===== src/rtl/wavegen_pkg.sv =====
// Shared definitions for the wavegen driver and the generator top's waveform decode:
// waveform select codes, driver FSM encoding and a counter-width helper.
package wavegen_pkg;

    typedef enum logic [1:0] {
        SINUS        = 2'd0,
        SQUARE_PULSE = 2'd1,
        SAWTOOTH     = 2'd2,
        TRIANGLE     = 2'd3
    } waveform_e;

    typedef enum logic [1:0] {
        ST_IDLE     = 2'd0,
        ST_LOAD_PH  = 2'd1,
        ST_LOAD_AMP = 2'd2,
        ST_SETTLE   = 2'd3
    } state_e;

    function automatic int unsigned cnt_width(input int unsigned n);
        return (n > 1) ? $clog2(n) : 1;
    endfunction

endpackage


===== src/rtl/wavegen_driver_sample_fifo.sv =====
// First-word fall-through sample FIFO with sticky overflow; reads from an empty FIFO
// keep presenting the last popped word.
module sample_fifo
    import wavegen_pkg::*;
#(
    parameter int DATA_WIDTH = 8,
    parameter int FIFO_DEPTH = 8
) (
    input  logic                  clk_i,
    input  logic                  rst_i,
    input  logic                  push_i,
    input  logic [DATA_WIDTH-1:0] data_i,
    input  logic                  pop_i,
    input  logic                  clear_overflow_i,
    output logic [DATA_WIDTH-1:0] data_o,
    output logic                  empty_o,
    output logic                  full_o,
    output logic                  overflow_o
);

    localparam int AW = $clog2(FIFO_DEPTH);

    logic [AW:0]           wr_ptr_q, wr_ptr_d;
    logic [AW:0]           rd_ptr_q, rd_ptr_d;
    logic [DATA_WIDTH-1:0] mem_q [FIFO_DEPTH];
    logic [DATA_WIDTH-1:0] last_q, last_d;
    logic [DATA_WIDTH-1:0] head;
    logic                  overflow_q, overflow_d;
    logic                  do_push, do_pop, drop;

    assign empty_o = (wr_ptr_q == rd_ptr_q);
    assign full_o  = (wr_ptr_q[AW] != rd_ptr_q[AW]) &&
                     (wr_ptr_q[AW-1:0] == rd_ptr_q[AW-1:0]);

    // A push into a full FIFO still lands when the head leaves in the same cycle.
    assign do_pop  = pop_i & ~empty_o;
    assign do_push = push_i & (~full_o | pop_i);
    assign drop    = push_i & full_o & ~pop_i;

    assign head       = mem_q[rd_ptr_q[AW-1:0]];
    assign data_o     = empty_o ? last_q : head;
    assign overflow_o = overflow_q;

    // NOTE: every signal assigned in always_comb gets a default first, so no latch is inferred.
    always_comb begin
        wr_ptr_d   = do_push ? wr_ptr_q + 1'b1 : wr_ptr_q;
        rd_ptr_d   = do_pop  ? rd_ptr_q + 1'b1 : rd_ptr_q;
        last_d     = do_pop  ? head : last_q;
        overflow_d = overflow_q;
        if (drop) begin
            overflow_d = 1'b1;
        end else if (clear_overflow_i) begin
            overflow_d = 1'b0;
        end
    end

    // NOTE: flops use non-blocking assignments only; blocking ones would race between processes.
    always_ff @(posedge clk_i or negedge rst_i) begin
        if (!rst_i) begin
            wr_ptr_q   <= '0;
            rd_ptr_q   <= '0;
            last_q     <= '0;
            overflow_q <= 1'b0;
        end else begin
            wr_ptr_q   <= wr_ptr_d;
            rd_ptr_q   <= rd_ptr_d;
            last_q     <= last_d;
            overflow_q <= overflow_d;
        end
    end

    // NOTE: storage is deliberately not reset; the pointers alone define what is valid.
    always_ff @(posedge clk_i) begin
        if (do_push) begin
            mem_q[wr_ptr_q[AW-1:0]] <= data_i;
        end
    end

endmodule


===== src/rtl/wavegen_driver.sv =====
// Host-side driver for the CORDIC waveform generator: turns one config command into the
// phase/amplitude load sequence and captures generator samples into a FIFO.
module wavegen_driver
    import wavegen_pkg::*;
#(
    parameter int DATA_WIDTH    = 8,
    parameter int FIFO_DEPTH    = 8,
    parameter int SETTLE_CYCLES = 4
) (
    input  logic                  clk_i,
    input  logic                  rst_i,
    input  logic                  cmd_valid_i,
    output logic                  cmd_ready_o,
    input  logic [DATA_WIDTH-1:0] cmd_phase_i,
    input  logic [DATA_WIDTH-1:0] cmd_amplitude_i,
    input  logic [1:0]            cmd_waveform_i,
    input  logic                  run_i,
    output logic [DATA_WIDTH-1:0] value_o,
    output logic                  set_phase_o,
    output logic                  set_amplitude_o,
    output logic [1:0]            waveform_o,
    output logic                  enable_o,
    input  logic [DATA_WIDTH-1:0] sample_i,
    input  logic                  sample_valid_strobe_i,
    input  logic                  rd_en_i,
    output logic [DATA_WIDTH-1:0] rd_data_o,
    output logic                  fifo_empty_o,
    output logic                  fifo_full_o,
    output logic                  overflow_o,
    input  logic                  clear_overflow_i,
    output logic                  busy_o
);

    localparam int            CW          = cnt_width(SETTLE_CYCLES);
    localparam logic [CW-1:0] SETTLE_LOAD = CW'(SETTLE_CYCLES - 1);

    state_e                state_q, state_d;
    logic [CW-1:0]         settle_cnt_q, settle_cnt_d;
    logic [DATA_WIDTH-1:0] amp_q, amp_d;
    logic [DATA_WIDTH-1:0] value_q, value_d;
    waveform_e             waveform_q, waveform_d;
    logic                  set_phase_q, set_phase_d;
    logic                  set_amp_q, set_amp_d;
    logic                  enable_q, enable_d;
    logic                  ready_q, ready_d;
    logic                  accept, push;

    assign accept = cmd_valid_i & ready_q;
    assign push   = sample_valid_strobe_i & enable_q & (state_q == ST_IDLE);

    always_ff @(posedge clk_i or negedge rst_i) begin
        if (!rst_i) begin
            state_q      <= ST_IDLE;
            settle_cnt_q <= '0;
        end else begin
            state_q      <= state_d;
            settle_cnt_q <= settle_cnt_d;
        end
    end

    // The settle count spans the amplitude-load cycle too, so the next accept lands
    // exactly SETTLE_CYCLES+2 cycles after the previous one.
    always_comb begin
        state_d      = state_q;
        settle_cnt_d = settle_cnt_q;
        case (state_q)
            ST_IDLE: begin
                if (accept) state_d = ST_LOAD_PH;
            end
            ST_LOAD_PH: begin
                state_d      = ST_LOAD_AMP;
                settle_cnt_d = SETTLE_LOAD;
            end
            ST_LOAD_AMP, ST_SETTLE: begin
                if (settle_cnt_q == '0) begin
                    state_d = ST_IDLE;
                end else begin
                    state_d      = ST_SETTLE;
                    settle_cnt_d = settle_cnt_q - 1'b1;
                end
            end
            default: state_d = ST_IDLE;
        endcase
    end

    // Outputs are decoded from the next state and registered, so the generator never
    // sees a combinational path from the command inputs.
    always_comb begin
        value_d     = value_q;
        amp_d       = amp_q;
        waveform_d  = waveform_q;
        set_phase_d = 1'b0;
        set_amp_d   = 1'b0;
        enable_d    = 1'b0;
        ready_d     = (state_d == ST_IDLE);
        if (state_q == ST_IDLE) begin
            if (accept) begin
                amp_d      = cmd_amplitude_i;
                waveform_d = waveform_e'(cmd_waveform_i);
            end else begin
                enable_d = run_i;
            end
        end
        if (state_d == ST_LOAD_PH) begin
            value_d     = cmd_phase_i;
            set_phase_d = 1'b1;
        end else if (state_d == ST_LOAD_AMP) begin
            value_d   = amp_q;
            set_amp_d = 1'b1;
        end
    end

    always_ff @(posedge clk_i or negedge rst_i) begin
        if (!rst_i) begin
            amp_q       <= '0;
            value_q     <= '0;
            waveform_q  <= SINUS;
            set_phase_q <= 1'b0;
            set_amp_q   <= 1'b0;
            enable_q    <= 1'b0;
            ready_q     <= 1'b0;
        end else begin
            amp_q       <= amp_d;
            value_q     <= value_d;
            waveform_q  <= waveform_d;
            set_phase_q <= set_phase_d;
            set_amp_q   <= set_amp_d;
            enable_q    <= enable_d;
            ready_q     <= ready_d;
        end
    end

    assign cmd_ready_o     = ready_q;
    assign value_o         = value_q;
    assign set_phase_o     = set_phase_q;
    assign set_amplitude_o = set_amp_q;
    assign waveform_o      = waveform_q;
    assign enable_o        = enable_q;
    assign busy_o          = (state_q != ST_IDLE);

    sample_fifo #(
        .DATA_WIDTH (DATA_WIDTH),
        .FIFO_DEPTH (FIFO_DEPTH)
    ) u_sample_fifo (
        .clk_i            (clk_i),
        .rst_i            (rst_i),
        .push_i           (push),
        .data_i           (sample_i),
        .pop_i            (rd_en_i),
        .clear_overflow_i (clear_overflow_i),
        .data_o           (rd_data_o),
        .empty_o          (fifo_empty_o),
        .full_o           (fifo_full_o),
        .overflow_o       (overflow_o)
    );

endmodule


===== config.mk =====
export PLATFORM = ihp-sg13g2
export DESIGN_NAME = wavegen_driver
export DESIGN_NICKNAME = d
export VERILOG_FILES = /design/src/rtl/wavegen_pkg.sv /design/src/rtl/wavegen_driver_sample_fifo.sv /design/src/rtl/wavegen_driver.sv
export SDC_FILE = /design/constraint.sdc
export NUM_CORES = 1
export LEC_CHECK = 0
export BUFFER_PORTS_ARGS = -buffer_cell sg13g2_buf_2
export CORE_MARGIN = 20
export CORE_UTILIZATION = 55
export DETAILED_ROUTE_END_ITERATION = 8
export HOLD_SLACK_MARGIN = 0.02
export PLACE_DENSITY_LB_ADDON = 0.15
export RECOVER_POWER = 25
export SLEW_MARGIN = 30
export SYNTH_ARGS = -nofsm -noshare
export SYNTH_HDL_FRONTEND = slang
export SYNTH_SLANG_ARGS = --single-unit

===== constraint.sdc =====
create_clock -name clk_i -period 1.35 [get_ports clk_i]
set_input_delay 0.0675 -clock clk_i [delete_from_list [all_inputs] [get_ports clk_i]]
set_output_delay 0.0675 -clock clk_i [all_outputs]
set_load 0.05 [all_outputs]

==> results.sh <==
export IMPL_final_nets=588
export IMPL_dieArea_um2=28300
export IMPL_drtAntennaViolNets=0
export IMPL_fp_dieW_um=168
export IMPL_path_class="flip-flop to output pin"
export IMPL_drt_iter0_markers=184
export IMPL_io_buffers=58
export IMPL_ys_seq_area_frac=0.580
export IMPL_layout_setup_ws_ns=-0.0997
export IMPL_clock_path_buffers=2
export IMPL_via_per_inst=5.95
export IMPL_drc_errors=0
export IMPL_drv_cap=0
export IMPL_min_path_type="primary input to flip-flop"
export IMPL_clk_pin_slew_ns=0.04
export IMPL_clk_latency_ns=0.34
export IMPL_crit_path_end_kind="output pin"
export IMPL_drive_above_1_share=0.204
export IMPL_pre_cts_ws_ns=0.0463
export IMPL_min_period_over_period=1.07
export IMPL_finalMaxSlewViolations=0
export IMPL_dieHeight_um=168
export IMPL_status="finished with violations"
export IMPL_slew_headroom=0.899
export IMPL_routed_wl_metal4_um=449
export IMPL_tightest_slew_ns=0.253
export IMPL_startpoint_type="flip-flop"
export IMPL_grt_overflow_total=0
export IMPL_grt_antenna_before_repair=0
export IMPL_vias=3320
export IMPL_gp_congestion=0.504
export IMPL_final_common_cell="dfrbpq_1"
export IMPL_power_density_nw_per_um2=908
export IMPL_dp_hpwl_um=10900
export IMPL_clkSinkCount=107
export IMPL_fin_hold_ws_ns=0.0830
export IMPL_grt_max_degree=17
export IMPL_layout_common_cells="dfrbpq_1 (103), mux2_1 (98), tiehi (64)"
export IMPL_drv_fanout=1
export IMPL_grt_pass1_wl_um=23900
export IMPL_metal3_length_um=7050
export IMPL_cellLeakagePower_uw=0.384
export IMPL_start_util=0.568
export IMPL_tapCellCount=0
export IMPL_routedWlPerCell_um=28.7
export IMPL_core_area_um2=15900
export IMPL_fill_cells=614
export IMPL_metal2Wirelength_um=8510
export IMPL_fmax_mhz=690
export IMPL_vdd_drop_max_v=0.00964
export IMPL_ys_seq_elements=107
export IMPL_finalHoldViolations=0
export IMPL_ios=59
export IMPL_dp_cells=491
export IMPL_area_growth_synth_to_final_pct=26.0
export IMPL_yosysWarnings=1
export IMPL_synth_cell_type_count=31
export IMPL_htree_levels=4
export IMPL_antenna_cells=0
export IMPL_crit_fanout=4
export IMPL_worstPathArrival_ns=1.38
export IMPL_required_ns=1.28
export IMPL_std_cell_rows=33
export IMPL_tritoncts="done"
export IMPL_avgSynthCellArea_um2=25.2
export IMPL_firstDrtPassIters=4
export IMPL_routed_wl_um=16000
export IMPL_numCtsBuffers=17
export IMPL_final_instance_count_excl_fill=558
export IMPL_setup_viol=30
export IMPL_failed_checks="fanout limit, setup timing"
export IMPL_grt_total_usage=0.0752
export IMPL_fin_crit_ns=1.45
export IMPL_reg2reg_slack_ns=-0.02
export IMPL_syn_inst=359
export IMPL_clock_skew_ns=0.00757
export IMPL_syn_area_um2=9040
export IMPL_rsz0062_at_grt="yes"
export IMPL_grt_pass1_vias=3458
export IMPL_cts_root_buf="buf_4"
## cells by family after synthesis
| kind of cell | after synthesis | synth area share |
|---|---|---|
| buffers and inverters | 48 | 0.0552 |
| AND/OR/NAND/NOR | 44 | 0.0455 |
| flip-flops | 107 | 0.580 |
| AO/OA/AOI/OAI | 32 | 0.0335 |
| XOR/XNOR | 12 | 0.0193 |
| multiplexers | 115 | 0.266 |
| other | 1 | 0.000803 |
## what timing repair did
item                                   in CTS  in global routing
setup buffers                               3                 11
gates resized for setup                    38                 29
pin swaps                                   2                  3
hold buffers                               31                  0
endpoints found under the hold margin      86                  0
setup endpoints to repair                  10                 36
## critical path, cell delays in order (launching register included)
cell      delay, ns
dfrbpq_2       0.24
xnor2_1        0.14
nand4_1        0.16
buf_2          0.13
buf_4          0.10
mux2_1         0.16
buf_8          0.10
## area by class of cell
cell class,instances,area [um2],share of cell area
Tie cell,64,464,0.0408
Clock buffer,17,392,0.0344
Timing Repair Buffer,151,1890,0.166
Multi-Input combinational cell,203,3310,0.291
Inverter,11,67.1,0.00589
Clock inverter,5,27.2,0.00239
Sequential cell,107,5250,0.461
## cells in the mapped netlist
library cell / number / share of area
dfrbpq_1: 107 / 0.58
tiehi: 1 / 0.00080
nor3_1: 1 / 0.0010
o21ai_1: 21 / 0.021
buf_4: 11 / 0.018
buf_16: 1 / 0.0050
a21oi_1: 5 / 0.0050
nand3_1: 3 / 0.0030
nand4_1: 4 / 0.0048
mux4_1: 16 / 0.067
nand2_1: 9 / 0.0072
nor4_1: 8 / 0.0096
inv_2: 1 / 0.00080
mux2_1: 99 / 0.20
xor2_1: 1 / 0.0016
or2_1: 3 / 0.0030
or4_1: 1 / 0.0016
nor2_2: 2 / 0.0024
and2_1: 1 / 0.0010
nand2b_1: 4 / 0.0040
buf_2: 7 / 0.0070
a22oi_1: 5 / 0.0060
inv_4: 1 / 0.0012
buf_1: 16 / 0.013
buf_8: 2 / 0.0052
nor2_1: 3 / 0.0024
and3_1: 1 / 0.0014
nor2b_1: 4 / 0.0040
a21o_1: 1 / 0.0014
inv_1: 9 / 0.0054
xnor2_1: 11 / 0.018
## sequential cells by signal, summed over array words and instances (netlist names)
| signal | cells |
|---|---|
| u_sample_fifo.mem_q | 64 |
| waveform_o | 2 |
| u_sample_fifo.last_q | 8 |
| state_q | 2 |
| amp_q | 8 |
| u_sample_fifo.wr_ptr_q | 4 |
| value_o | 8 |
| enable_o | 1 |
| u_sample_fifo.overflow_o | 1 |
| set_phase_o | 1 |
| settle_cnt_q | 2 |
| cmd_ready_o | 1 |
| set_amplitude_o | 1 |
| u_sample_fifo.rd_ptr_q | 4 |
## where the power goes
group,total (uW),internal (uW),switching (uW)
clock network,1650,907,747
logic,3140,1730,1410
registers,5560,5280,277
## worst paths after layout
path,from,endpoint,cells after the start
setup / recovery,u_sample_fifo.rd_ptr_q[0]$_DFFE_PN0P_,rd_data_o[1],6
hold / removal,sample_valid_strobe_i,u_sample_fifo.wr_ptr_q[2]$_DFFE_PN0P_,5
setup reg to reg,u_sample_fifo.rd_ptr_q[2]$_DFFE_PN0P_,u_sample_fifo.mem_q[1][5]$_DFFE_PP_,7
hold reg to reg,u_sample_fifo.overflow_o$_DFFE_PN0P_,u_sample_fifo.overflow_o$_DFFE_PN0P_,2
max in group asynchronous,rst_i,value_o[1]$_DFFE_PN0P_,4
min in group asynchronous,rst_i,u_sample_fifo.wr_ptr_q[0]$_DFFE_PN0P_,2
## through the flow
stage | utilization | area (um2) | TNS, ns | total power, uW
finish | 0.716 | 11400 | -0.892 | 10400
detailed placement | 0.629 | 10000 | 0 | 8240
floorplan | - | 9500 | 0 | 7690
global route | 0.716 | 11400 | -4.47 | 10700
CTS | 0.700 | 11200 | -0.343 | 10100
global placement | 0.629 | 10000 | 0 | 8190
## layer usage
metal	share of wire	GRT usage
Metal4	0.028	0.00177
Metal5	0	0
Metal3	0.44	0.117
Metal2	0.53	0.191
(Power assumes the default switching activity.)
